[config.mk]
export PLATFORM = asap7
export DESIGN_NAME = vram_arbiter
export DESIGN_NICKNAME = d
export VERILOG_FILES = /design/src/rtl/vram_arbiter.sv
export SDC_FILE = /design/constraint.sdc
export NUM_CORES = 1
export LEC_CHECK = 0
export ABC_AREA = 1
export BUFFER_PORTS_ARGS = -buffer_cell BUFx4_ASAP7_75t_R
export CAP_MARGIN = 10
export CORE_MARGIN = 1
export CORE_UTILIZATION = 41
export CORNER = TC
export DETAILED_ROUTE_END_ITERATION = 16
export PLACE_DENSITY = 0.71
export REMOVE_ABC_BUFFERS = 1
export SYNTH_ARGS = -nofsm -noshare
export SYNTH_HDL_FRONTEND = slang
export SYNTH_SLANG_ARGS = --single-unit
[constraint.sdc]
# times in ps, capacitances in fF
create_clock -name clk -period 420 [get_ports clk]
set_input_delay 21 -clock clk [delete_from_list [all_inputs] [get_ports clk]]
set_output_delay 21 -clock clk [all_outputs]
set_load 3 [all_outputs]
[src/rtl/vram_arbiter.sv]
// Single-port video RAM arbiter and line-fetch sequencer.
//
// One synchronous-read RAM (1-cycle read latency) is shared between:
//   - the display path, which fetches LINE_WORDS consecutive words into a line
//     buffer for each fetch_req pulse, and
//   - a drawing/CPU port that issues single-word reads and writes.
//
// The display fetch has priority. After every SLOT_EVERY consecutive fetch
// issues, one cycle is offered to the CPU port, so a pending CPU request
// waits a bounded time during a line fetch. Outside a fetch the CPU owns the
// RAM and is granted combinationally.
//
// Return path: the cycle after a fetch issue writes mem_rdata into the line
// buffer. The cycle after an accepted CPU read presents mem_rdata on
// cpu_rdata. Only one access is issued per cycle, so the two returns never
// coincide.
module vram_arbiter #(
    parameter int unsigned ADDR_W     = 14,
    parameter int unsigned DATA_W     = 16,
    parameter int unsigned LINE_WORDS = 160,
    parameter int unsigned SLOT_EVERY = 8
) (
    input  logic                          clk,
    input  logic                          rst_n,

    // Line-fetch request and status
    input  logic                          fetch_req,
    input  logic [ADDR_W-1:0]             fetch_base,
    output logic                          fetch_busy,
    output logic                          fetch_done,
    output logic                          fetch_overrun,

    // Line-buffer write port
    output logic                          lb_we,
    output logic [$clog2(LINE_WORDS)-1:0] lb_addr,
    output logic [DATA_W-1:0]             lb_wdata,

    // CPU / drawing port
    input  logic                          cpu_valid,
    input  logic                          cpu_we,
    input  logic [ADDR_W-1:0]             cpu_addr,
    input  logic [DATA_W-1:0]             cpu_wdata,
    output logic                          cpu_ready,
    output logic                          cpu_rvalid,
    output logic [DATA_W-1:0]             cpu_rdata,

    // RAM port
    output logic                          mem_en,
    output logic                          mem_we,
    output logic [ADDR_W-1:0]             mem_addr,
    output logic [DATA_W-1:0]             mem_wdata,
    input  logic [DATA_W-1:0]             mem_rdata
);

    localparam int unsigned LB_W   = $clog2(LINE_WORDS);
    localparam int unsigned SLOT_W = $clog2(SLOT_EVERY + 1);

    typedef enum logic [0:0] {
        StIdle,
        StFetch
    } state_e;

    state_e state_q, state_d;

    logic [LB_W-1:0]   idx_q;         // next line word to issue
    logic [ADDR_W-1:0] base_q;        // line start address
    logic [SLOT_W-1:0] slot_q;        // fetch issues since the last CPU slot
    logic              lb_pend_q;     // a fetch read was issued last cycle
    logic [LB_W-1:0]   lb_idx_q;      // index of that fetch read
    logic              cpu_rd_pend_q; // a CPU read was accepted last cycle
    logic              overrun_q;

    logic fetch_issue;
    logic cpu_grant;
    logic slot_open;
    logic last_idx;

    assign slot_open = (slot_q == SLOT_W'(SLOT_EVERY));
    assign last_idx  = (idx_q == LB_W'(LINE_WORDS - 1));

    // State register
    always_ff @(posedge clk or negedge rst_n) begin
        if (!rst_n) begin
            state_q <= StIdle;
        end else begin
            state_q <= state_d;
        end
    end

    // Next-state: start on fetch_req, leave after issuing the final line word
    always_comb begin
        state_d = state_q;
        unique case (state_q)
            StIdle: begin
                if (fetch_req) begin
                    state_d = StFetch;
                end
            end
            StFetch: begin
                if (fetch_issue && last_idx) begin
                    state_d = StIdle;
                end
            end
            default: state_d = StIdle;
        endcase
    end

    // Grant decode: CPU owns the RAM in idle, fetch owns it except at open slots
    always_comb begin
        fetch_issue = 1'b0;
        cpu_grant   = 1'b0;
        unique case (state_q)
            StIdle: begin
                cpu_grant = cpu_valid;
            end
            StFetch: begin
                if (slot_open && cpu_valid) begin
                    cpu_grant = 1'b1;
                end else begin
                    fetch_issue = 1'b1;
                end
            end
            default: begin
                fetch_issue = 1'b0;
                cpu_grant   = 1'b0;
            end
        endcase
    end

    // RAM port and CPU handshake outputs
    always_comb begin
        mem_en    = fetch_issue | cpu_grant;
        mem_we    = cpu_grant & cpu_we;
        mem_addr  = '0;
        mem_wdata = '0;
        if (fetch_issue) begin
            // Address arithmetic wraps modulo 2^ADDR_W.
            mem_addr = base_q + ADDR_W'(idx_q);
        end else if (cpu_grant) begin
            mem_addr = cpu_addr;
        end
        if (cpu_grant && cpu_we) begin
            mem_wdata = cpu_wdata;
        end
        cpu_ready = cpu_grant;
    end

    // Fetch sequencing, return-path tracking and the sticky overrun flag
    always_ff @(posedge clk or negedge rst_n) begin
        if (!rst_n) begin
            idx_q         <= '0;
            base_q        <= '0;
            slot_q        <= '0;
            lb_pend_q     <= 1'b0;
            lb_idx_q      <= '0;
            cpu_rd_pend_q <= 1'b0;
            overrun_q     <= 1'b0;
        end else begin
            lb_pend_q     <= fetch_issue;
            cpu_rd_pend_q <= cpu_grant & ~cpu_we;
            if (fetch_issue) begin
                lb_idx_q <= idx_q;
            end

            // A request during an active fetch is dropped and remembered.
            if (fetch_req && (state_q == StFetch)) begin
                overrun_q <= 1'b1;
            end

            if (state_q == StIdle) begin
                if (fetch_req) begin
                    base_q <= fetch_base;
                    idx_q  <= '0;
                    slot_q <= '0;
                end
            end else if (cpu_grant) begin
                slot_q <= '0;
            end else begin
                idx_q <= idx_q + LB_W'(1);
                // An open slot with no CPU request is forfeited.
                if (slot_open) begin
                    slot_q <= '0;
                end else begin
                    slot_q <= slot_q + SLOT_W'(1);
                end
            end
        end
    end

    // Read-return outputs; data is forced low when no return is due
    always_comb begin
        lb_we         = lb_pend_q;
        lb_addr       = lb_idx_q;
        lb_wdata      = lb_pend_q ? mem_rdata : '0;
        cpu_rvalid    = cpu_rd_pend_q;
        cpu_rdata     = cpu_rd_pend_q ? mem_rdata : '0;
        fetch_done    = lb_pend_q && (lb_idx_q == LB_W'(LINE_WORDS - 1));
        fetch_busy    = (state_q == StFetch) || lb_pend_q;
        fetch_overrun = overrun_q;
    end

endmodule
* After elaboration in Yosys (flattened, before gate mapping)
Cells that the tools add are included.
Storage, ports and cells: output and inout port bits 78, input port bits 65, word-level logic and storage cells 48, register bits after elaboration 38
Operators by class: add/sub/neg operators 3, mux-type cells 19, bitwise gates (word level) 5, reductions and logical operators 9, equality and inequality tests 4
Operator list (number):
- 2-to-1 mux 16 bit | 3
- 2-to-1 mux 14 bit | 2
- 2-to-1 mux 8 bit | 3
- equality test 8 bit, second input constant | 2
- 2-to-1 mux 4 bit | 4
- adder 14 x 8 -> 14 bit | 1
- adder 8 x 1 -> 8 bit, second input constant | 1
- logical AND 1 bit | 5
- 2-to-1 mux 1 bit | 5
- adder 4 x 1 -> 4 bit, second input constant | 1
- equality test 4 bit, second input constant | 1
- one-hot mux 1 bit (2 select lines) | 2
- AND reduction 2 bit | 2
- AND 1 bit | 2
- != test 2 bit, second input constant | 1
- inverter 1 bit | 2
- nonzero test 2 bit | 1
- logical OR 1 bit | 1
- OR 1 bit | 1

* Depth between registers and ports, before layout
Gate-level depths: netlist (run 1).
depth in word-level cells 7, depth in mapped cells 11, depth with buffers taken out 11

* Least setup slack after synthesis (run 1)
No wires, ideal clock.
path type register to output, start reg idx_q[0], end out mem_addr[9], path buffers 0, stages on the path, launching flop included 12, path slack 107.7 ps, data required time 399.0 ps, arrival time 291.3 ps, cell sequence DFFASRHQNx1 > INVx1 > NAND2x1 > INVx1 > FAx1 > INVx1 > NAND2x1 > AOI21x1 > AOI21x1 > INVx3 > AO21x1 > OAI21x1
On the way: longest elaborated chain between the ends 2
RTL lines:
- start, declared | RTL line 65 | logic [LB_W-1:0] idx_q;
- start signal, assigned | RTL line 179 | idx_q <= idx_q + LB_W'(1);
- adder 14 x 8 -> 14 bit | RTL line 138 | mem_addr = base_q + ADDR_W'(idx_q);
- 2-to-1 mux 14 bit | RTL line 136 | if (fetch_issue) begin
- end, declared | RTL line 50 | output logic [ADDR_W-1:0] mem_addr,
No other way between the ends.

* Worst setup path after layout (run 1)
start reg idx_q[0], end out mem_addr[10]
The elaborated chain is that of the path after synthesis.

==> results of run 1 <==
-- logic make-up (layout without fill, tap and decap cells) --
logic type | count (synthesis) | count (layout) | synth area share [%]
compound gates | 78 | 78 | 19.8
xor+xnor | 14 | 14 | 5.41
fa+ha+maj | 1 | 1 | 0.488
buf+inv | 75 | 233 | 9.66
flops | 38 | 38 | 34.5
other cells | 1 | 38 | 0.105
simple gates | 137 | 137 | 30.1
-- flip-flops by register name (all words and copies together) (netlist names) --
signal         cells
base_q            14
cpu_rvalid         1
fetch_overrun      1
idx_q              8
lb_addr            8
lb_we              1
slot_q             4
state_q            1
-- area by class of cell --
class / count / area share, %
clock buffer: 7 / 1.26
tap: 74 / 3.52
sequential: 38 / 23.5
inverter: 61 / 4.42
tie: 38 / 2.71
multi-input combinational: 230 / 38.0
timing repair buffer: 165 / 26.5
-- where the power goes --
part | switching [uW] | internal, uW | leakage, uW
combinational | 330 | 363 | 0.0446
clock | 34.1 | 32.1 | 0.000955
sequential | 64.1 | 176 | 0.00683
total | 429 | 571 | 0.0524
-- routing by layer --
metal | routed length (um) | track usage [%] | vias up
M1 | - | - | 1416
M2 | 382 | 18.9 | 1789
M3 | 417 | 14.0 | 187
M4 | 96 | 3.22 | 64
M5 | 51 | 2.82 | 0
M6 | 0 | 0 | 0
M7 | 0 | 0 | -
-- worst paths after layout --
check | end | cells after the start | from
min in group asynchronous | lb_addr[3] | 3 | rst_n
max in group asynchronous | base_q[11] | 3 | rst_n
hold / removal | base_q[2] | 3 | fetch_base[2]
setup reg to reg | state_q | 7 | slot_q[0]
hold reg to reg | lb_addr[0] | 1 | lb_addr[0]
setup / recovery | mem_addr[10] | 12 | idx_q[0]
-- stage by stage --
stage	hold slack [ps]	util (%)
finish	6.89	61.1
detailed placement	42.9	58.7
global route	2.61	61.1
CTS	5.22	60.9
global placement	42.4	58.7
floorplan	-0.163	-
-- synth_stat cells (2+ instances only) --
master / count
OR3x1_ASAP7_75t_R: 5
BUFx2_ASAP7_75t_R: 7
NAND2x2_ASAP7_75t_R: 4
AND3x1_ASAP7_75t_R: 5
AO32x1_ASAP7_75t_R: 5
BUFx3_ASAP7_75t_R: 2
AOI21x1_ASAP7_75t_R: 11
NAND2x1_ASAP7_75t_R: 23
AO21x1_ASAP7_75t_R: 33
BUFx4f_ASAP7_75t_R: 3
INVx1_ASAP7_75t_R: 59
OA21x2_ASAP7_75t_R: 5
OAI21x1_ASAP7_75t_R: 16
AND2x2_ASAP7_75t_R: 23
NOR2x1_ASAP7_75t_R: 69
AND4x1_ASAP7_75t_R: 2
AO22x2_ASAP7_75t_R: 6
OR2x2_ASAP7_75t_R: 2
XOR2x2_ASAP7_75t_R: 12
BUFx6f_ASAP7_75t_R: 2
DFFASRHQNx1_ASAP7_75t_R: 38
-- critical path, cell delays in order (launching register included) --
cell	delay, ps
DFFASRHQNx1_ASAP7_75t_R	76
INVx1_ASAP7_75t_R	19
NAND2x1_ASAP7_75t_R	19
INVx1_ASAP7_75t_R	15
FAx1_ASAP7_75t_R	22
INVx1_ASAP7_75t_R	18
NAND2x1_ASAP7_75t_R	20
AOI21x1_ASAP7_75t_R	21
AOI21x1_ASAP7_75t_R	35
INVx3_ASAP7_75t_R	18
AO21x1_ASAP7_75t_R	26
OAI21x1_ASAP7_75t_R	14
BUFx4f_ASAP7_75t_R	22
-- placed cells by master, fill, tap and decap left out, types with 16 or more instances in the layout --
cell type,instances
BUFx4_ASAP7_75t_R,139
NOR2x1_ASAP7_75t_R,69
INVx1_ASAP7_75t_R,59
DFFASRHQNx1_ASAP7_75t_R,38
TIEHIx1_ASAP7_75t_R,38
AO21x1_ASAP7_75t_R,33
BUFx2_ASAP7_75t_R,24
NAND2x1_ASAP7_75t_R,23
AND2x2_ASAP7_75t_R,23
OAI21x1_ASAP7_75t_R,16
-- what timing repair did --
item	in CTS	in global routing
setup buffers	0	2
setup endpoints to repair	0	5
hold buffers	19	0
hold endpoints to repair	54	0
resized for setup	0	3
==> out/qor.yml, run 1 <==
outcome: "completed"
grt_overflow_total: 0
drt-total-wl_um: 947
post-layout-total-power_uw: 999
post-place-cells: 585
grt_pass1_vias: 3312
worstSetupPathType: "reg -> out"
synthesis.instances: 344
cts_tree: "done"
cp_data_arrival_time_ps: 379
avgRoutedWirePerCell_um: 1.54
clock_latency_ps: 53
final_area_um2: 61.3
ir_worst_vdd_uv: 5180
core.rowCount: 37
grt_max_degree: 39
floorplan.core_area_um2: 100
worstPathRequired_ps: 399
tightestPinTransition_ps: 184
powerDensity_nw_per_um2: 16300
postSynth.asyncResetShare_pct: 100
yosysSeqAreaShare_pct: 34.5
clock_tree.htree_level_count: 2
drt-pass1-iter-count: 3
min_period_over_period_pct: 95.2
initial_core_util_pct: 41.7
worst_setup_hold_path_clk_slew_ps: 36
max_cap_violations: 0
start_kind: "register"
timing.final.setup_violations: 0
die-area_um2: 146
number_of_failing_hold_endpoints_at_the_final_stage: 0
floorplan.die.width_um: 12.1
p_leak_uw: 0.0524
synthesis.area_per_instance_um2: 0.122
timing.setup.tns_ps: 0
report.final.slew_viol_count: 0
route.detailed.vias_per_inst: 5.64
regToRegSetupSlack_ps: 106
instances_no_fill: 613
hold_path.class: "in -> reg"
cts-root-to-sink-buffers: 2
clock_sink_count: 38
drt_iter0_markers: 63
layout-area-overhead-vs-synth_pct: 46.6
layout_min_cycle_time_ps: 400
footprint_of_the_flip_flops_and_latches_um2: 14.4
place.detailed.hpwl_um: 782
number_of_buffer_cells_added_on_primary_ports: 142
yosys_warnings: 1
layout.nets: 605
footprint_of_the_multi_input_gates_um2: 23.3
cts_root_buffer: "BUFx2_ASAP7_75t_R"
via_count: 3456
final_worst_clock_skew_ps: 5.86
cp-end-kind: "output pin"
syn-cell-area_um2: 41.8
grt_setup_unrepaired: "false"
post_synth_main_area_contributors: "DFFASRHQNx1_ASAP7_75t_R (34%), NOR2x1_ASAP7_75t_R (14%), AO21x1_ASAP7_75t_R (6.9%)"
io-pin-count: 143
yosys.cell_types.count: 33
timing.critical_path.fanout_max: 5
place_area_um2: 58.9
grt.total_usage_pct: 7.88
place_worst_setup_slack_ps: 68.8
fin_ws_ps: 20.2
fillerInstances: 563
synth_seq_cells: 38
post-synth-top-area-cell: "DFFASRHQNx1_ASAP7_75t_R"
die_h_um: 12.1
antenna_violation_net_count_after_detailed_routing: 0
timing.fmax_mhz: 2500
synth_flop_type: "DFFASRHQNx1_ASAP7_75t_R"
cts_inserted_buffers: 5
grt_first_pass_wirelength_mm: 1.54
yosysTopAreaCellShare_pct: 34.5
finalWeightedCongestion: 0.529
drive_above_1_share_pct: 42.5
relative_slew_slack_pct: 42.6
antenna_diode_count: 0
drt_drc_violations_left: 0
Power figures use the tool's default switching activity.
==> run 2: changes to the inputs <==
- CORE_UTILIZATION: 41 -> 50
- PLACE_DENSITY: 0.71 -> 0.83
- clock period: 420 -> 410 ps (I/O delays scaled with it)
==> run 2 against run 1 <==
Sequential share of layout area is essentially flat. Cell count shrank 1.1%. Sequential power grew 3%. Clock power grew 7.7%. Global-route usage grew 2.1 points. Via count grew 0.49%. Total power grew 3.4%. First-iteration DRC count shrank 17%. Utilization grew 15 points. Register-to-register slack lost 5 ps. Flip-flop and latch count is the same.
==> out/qor.yml, run 2 (synthesis results as in run 1) <==
crit_slowest_cell: "DFFASRHQNx1_ASAP7_75t_R"
timing.critical_path.fanout_max: 5
finished_core_util_pct: 75.8
grt_first_pass_wirelength_mm: 1.62
drt_iter0_markers: 52
worstPathRequired_ps: 390
timing.fmax_mhz: 2540
worstSetupPathType: "reg -> out"
place.detailed.hpwl_um: 785
largest_register_ff_count: 14
die_h_um: 11.1
cts_root_buffer: "BUFx2_ASAP7_75t_R"
registers.top_by_ff_count: "base_q"
min-delay-start: "fetch_base[3]"
p_leak_uw: 0.0528
layout_min_cycle_time_ps: 394
cts-root-to-sink-buffers: 2
whs_ps: 2.91
report.final.slew_viol_count: 0
max_cap_violations: 0
number_of_buffer_cells_added_on_primary_ports: 142
fillerInstances: 426
floorplan.core_area_um2: 80.8
grt_overflow_total: 0
cts_tree: "done"
avgRoutedWirePerCell_um: 1.59
grt.total_usage_pct: 9.94
via_count: 3473
critical_path.n_buffers_inverters: 5
clock_latency_ps: 55
worstPathCellList: "INVx1 -> NAND2x1 -> INVx1 -> FAx1 -> INVx1 -> NAND2x1 -> AOI21x1 -> AOI21x1 -> INVx3 -> AO21x1 -> OAI21x1 -> BUFx6f"
m3RoutedLength_um: 464
timing.final.setup_violations: 0
worst_setup_hold_path_clk_slew_ps: 38
floorplan.die.width_um: 11.1
layout.cells.most_common: "BUFx4_ASAP7_75t_R"
wl_m2_um: 329
worst_path_most_repeated_cell: "INVx1_ASAP7_75t_R"
layout.nets: 605
initial_core_util_pct: 51.7
start_kind: "register"
critical-path-top-delay-family: "compound AO/OA/AOI/OAI gates"
min_period_over_period_pct: 96.2
antenna_violation_net_count_after_detailed_routing: 0
worst_r2r_start: "slot_q[0]"
outcome: "completed"
worstRegToRegCells: 7
antenna_diode_count: 0
m4_length_um: 120
critPathMaxStageDelay_ps: 73
die-area_um2: 124
reg2reg_to: "state_q"
grt_max_degree: 39
drt-pass1-iter-count: 3
clock_tree.htree_level_count: 2
io-pin-count: 143
route.detailed.vias_per_inst: 5.73
finalWeightedCongestion: 0.533
ir_worst_vdd_uv: 5250
drt_drc_violations_left: 0
clock_sink_count: 38
powerDensity_nw_per_um2: 16900
cp_data_arrival_time_ps: 374
grt_setup_unrepaired: "true"
layout-area-overhead-vs-synth_pct: 46.6
footprint_of_the_multi_input_gates_um2: 23.3
cp-end-kind: "output pin"
min_path_cells: 3
grt_pass1_vias: 3521
drive_above_1_share_pct: 42.6
relative_slew_slack_pct: 43.5
number_of_failing_hold_endpoints_at_the_final_stage: 0
drt-total-wl_um: 961
footprint_of_the_flip_flops_and_latches_um2: 14.4
final_worst_clock_skew_ps: 5.98
hold_path.class: "in -> reg"
most_frequent_cells_in_the_layout: "BUFx4_ASAP7_75t_R (139), NOR2x1_ASAP7_75t_R (69), INVx1_ASAP7_75t_R (59)"
core.rowCount: 33
regToRegSetupSlack_ps: 101
cts_inserted_buffers: 5
tightestPinTransition_ps: 181
worstHoldEndpoint: "base_q[3]"
[run 2: changes by cell type in the layout (fill, tap and decap cells not counted), sizes merged]
cell / previous run / this run
INV: 61 / 62
[run 2: cell type report]
type	instances	area share [%]
timing repair buffer	165	26.8
clock buffer	7	1.26
multi-input combinational	230	38.1
tie	38	2.71
inverter	61	4.43
clock inverter	1	0.119
tap	66	3.14
sequential	38	23.5
[run 2: worst max path at each step]
stage          startpoint            to  slack [ps]  depth (start not counted)
2_1_floorplan   slot_q[0]      idx_q[7]          95                          7
3_3_place_gp     idx_q[0]  mem_addr[10]          63                         12
3_5_place_dp     idx_q[0]  mem_addr[10]          58                         12
4_1_cts         base_q[0]  mem_addr[10]           5                         12
5_1_grt         base_q[0]   mem_addr[9]          -5                         12
6_report        base_q[0]  mem_addr[10]          16                         12
[run 2: per-layer routing]
metal  part of all wire, %  GRT usage (%)  vias up
M2                      34           21.3     1749
M6                       0              0        0
M1                       -              -     1417
M5                     4.9           3.29        0
M4                      12           3.69       71
M7                       0              0        -
M3                      48           20.2      236
[run 2: where the power goes]
| part | internal, uW | total, uW | switching, uW |
|---|---|---|---|
| Combinational | 375 | 716 | 341 |
| Sequential | 180 | 246 | 65.8 |
| Clock | 33.8 | 71.3 | 37.5 |
[run 2: stage by stage]
step / cells / cell area (um2) / setup TNS (ps) / worst slack, ps / power [uW]
2_1_floorplan: 367 / 42.1 / 0 / 94.5 / 750
3_3_place_gp: 576 / 58.7 / 0 / 63.1 / 946
3_5_place_dp: 576 / 58.7 / 0 / 58.0 / 953
4_1_cts: 604 / 61.0 / 0 / 5.20 / 1030
5_1_grt: 606 / 61.3 / -12.3 / -5.08 / 1080
6_report: 606 / 61.3 / 0 / 15.8 / 1030
[run 2: worst min-delay path: stages]
cell and delay, ps:
BUFx2_ASAP7_75t_R 15, BUFx4_ASAP7_75t_R 24, AO21x1_ASAP7_75t_R 20
[run 2: what timing repair did]
item	4_1_cts	5_1_grt
pin swaps	0	6
hold buffers	19	1
hold endpoints to repair	54	1
setup endpoints to repair	4	4
resized for setup	0	6
setup buffers	1	1
==> run 3: changes to the inputs <==
- CORE_UTILIZATION: 50 -> 45
- PLACE_DENSITY: 0.83 -> 0.76
==> run 3 against run 2 <==
Critical path depth is the same. Worst hold slack improved by 2.9 ps. Setup slack improved by 1.3 ps. Count of clock-buffer cells in the layout increased by 1. Die area is 9.1% higher. First-iteration DRC count down 15%. Largest cell class unchanged. Clock skew is 1.6 ps lower. Non-clock buffer count fell by 1. Combinational power barely moved. Critical endpoint unchanged. Sequential power hardly changed. Cell count grew 0.66%. Utilization decreased by 7.9 points.
==> out/qor.yml, run 3 (synthesis results as in run 1) <==
floorplan.core_area_um2: 90.3
route.detailed.vias_per_inst: 5.81
worstRegToRegCells: 7
report.final.slew_viol_count: 0
die_h_um: 11.6
post-place-cells: 580
layout.cells.most_common: "BUFx4_ASAP7_75t_R"
drt-total-wl_um: 959
layout-area-overhead-vs-synth_pct: 46.7
worstSetupPathType: "reg -> out"
powerDensity_nw_per_um2: 16800
avgRoutedWirePerCell_um: 1.57
fin_ws_ps: 17.1
registers.top_by_ff_count: "base_q"
grt_setup_unrepaired: "true"
most_frequent_cells_in_the_layout: "BUFx4_ASAP7_75t_R (139), NOR2x1_ASAP7_75t_R (69), INVx1_ASAP7_75t_R (59)"
regToRegSetupSlack_ps: 106
critPathCapture: "mem_addr[10]"
whs_ps: 5.77
relative_slew_slack_pct: 43.2
core.rowCount: 35
globalRoute.busiestLayer: "M2"
final_area_um2: 61.3
p_leak_uw: 0.0525
number_of_buffer_cells_added_on_primary_ports: 142
place_area_um2: 58.8
drt_iter0_markers: 44
via_count: 3546
groute.layer.m4.usage_pct: 3.16
timing.final.setup_violations: 0
grt_max_degree: 39
grt.m2_usage_pct: 19.1
grt.total_usage_pct: 8.58
cp_data_arrival_time_ps: 372
cts_root_buffer: "BUFx2_ASAP7_75t_R"
worst_setup_hold_path_clk_slew_ps: 35
cts-root-to-sink-buffers: 2
place.detailed.hpwl_um: 777
timing.fmax_mhz: 2550
io-pin-count: 143
die-area_um2: 135
global_route.usage.m3_pct: 16.4
number_of_failing_hold_endpoints_at_the_final_stage: 0
outcome: "completed"
cts_inserted_buffers: 5
worstPathRequired_ps: 390
drt_drc_violations_left: 0
tightestPinTransition_ps: 182
worst_r2r_start: "slot_q[0]"
floorplan.die.width_um: 11.6
layout_min_cycle_time_ps: 393
instances_no_fill: 610
drive_above_1_share_pct: 42.4
ir_worst_vdd_uv: 5260
antenna_diode_count: 0
setup.worst_path.start: "base_q[0]"
fillerInstances: 530
cts_tree: "done"
layout.nets: 605
timing.setup.tns_ps: 0
clock_sink_count: 38
grt_pass1_vias: 3330
grt_first_pass_wirelength_mm: 1.53
final_worst_clock_skew_ps: 4.43
start_kind: "register"
timing.critical_path.fanout_max: 5
reg2reg_to: "idx_q[7]"
initial_core_util_pct: 46.3
clock_tree.htree_level_count: 2
place_worst_setup_slack_ps: 58.2
min_period_over_period_pct: 95.8
clock_latency_ps: 53
hold_path.class: "in -> reg"
cp-end-kind: "output pin"
max_cap_violations: 0
finalWeightedCongestion: 0.547
grt_overflow_total: 0
antenna_violation_net_count_after_detailed_routing: 0
drt-pass1-iter-count: 2
largest_register_ff_count: 14
run 3: cell type report:
class / instances / area (um2) / share of cell area [%]
clock buffers: 8 / 0.816 / 1.33
inverters: 61 / 2.71 / 4.42
multi-input cells: 231 / 23.4 / 38.2
flip-flops and latches: 38 / 14.4 / 23.5
well taps: 70 / 2.04 / 3.33
tie cells: 38 / 1.66 / 2.71
repair buffers: 164 / 16.3 / 26.5
run 3: per-stage QoR:
stage               utilization, %  total power (uW)
finish                        67.9              1030
global placement              65.1               948
floorplan                        -               750
detailed placement            65.1               953
global route                  67.9              1070
CTS                           67.6              1030
run 3: critical path, stage by stage, from the launching register on:
cell and delay (ps):
DFFASRHQNx1_ASAP7_75t_R 73, INVx1_ASAP7_75t_R 15, NAND2x1_ASAP7_75t_R 18, INVx1_ASAP7_75t_R 15
FAx1_ASAP7_75t_R 21, INVx1_ASAP7_75t_R 18, NAND2x1_ASAP7_75t_R 18, AOI21x1_ASAP7_75t_R 22
AOI21x1_ASAP7_75t_R 36, INVx3_ASAP7_75t_R 19, AO21x1_ASAP7_75t_R 26, OAI21x1_ASAP7_75t_R 14
BUFx4f_ASAP7_75t_R 22
run 3: power by group:
part           switching, uW  internal, uW  total, uW
registers               65.4           180        246
clock network           35.7          33.1       68.8
logic                    343           374        717
run 3: worst min-delay path by stage:
stage | depth (start not counted) | from | slack, ps | to
after CTS | 3 | fetch_base[4] | 4 | base_q[4]
after floorplan | 0 | rst_n | -0.7 | base_q[0]
final | 3 | fetch_base[8] | 6 | base_q[8]
after global routing | 3 | fetch_base[12] | 0.7 | base_q[12]
after global placement | 1 | rst_n | 42 | lb_addr[1]
after detailed placement | 1 | rst_n | 42 | idx_q[2]
run 3: what timing repair did:
action / CTS / global route
hold buffers: 19 / 0
pin swaps: 0 / 7
setup buffers: 1 / 1
resized for setup: 0 / 4
hold endpoints to repair: 54 / 0
cloned: 0 / 1
setup endpoints to repair: 4 / 4
run 3: layer usage:
| layer | part of all wire (%) | wire, um | vias to the layer above |
|---|---|---|---|
| M1 | - | - | 1419 |
| M5 | 6.6 | 63 | 0 |
| M6 | 0 | 0 | 0 |
| M7 | 0 | 0 | - |
| M3 | 46 | 437 | 232 |
| M2 | 36 | 349 | 1826 |
| M4 | 11 | 109 | 69 |
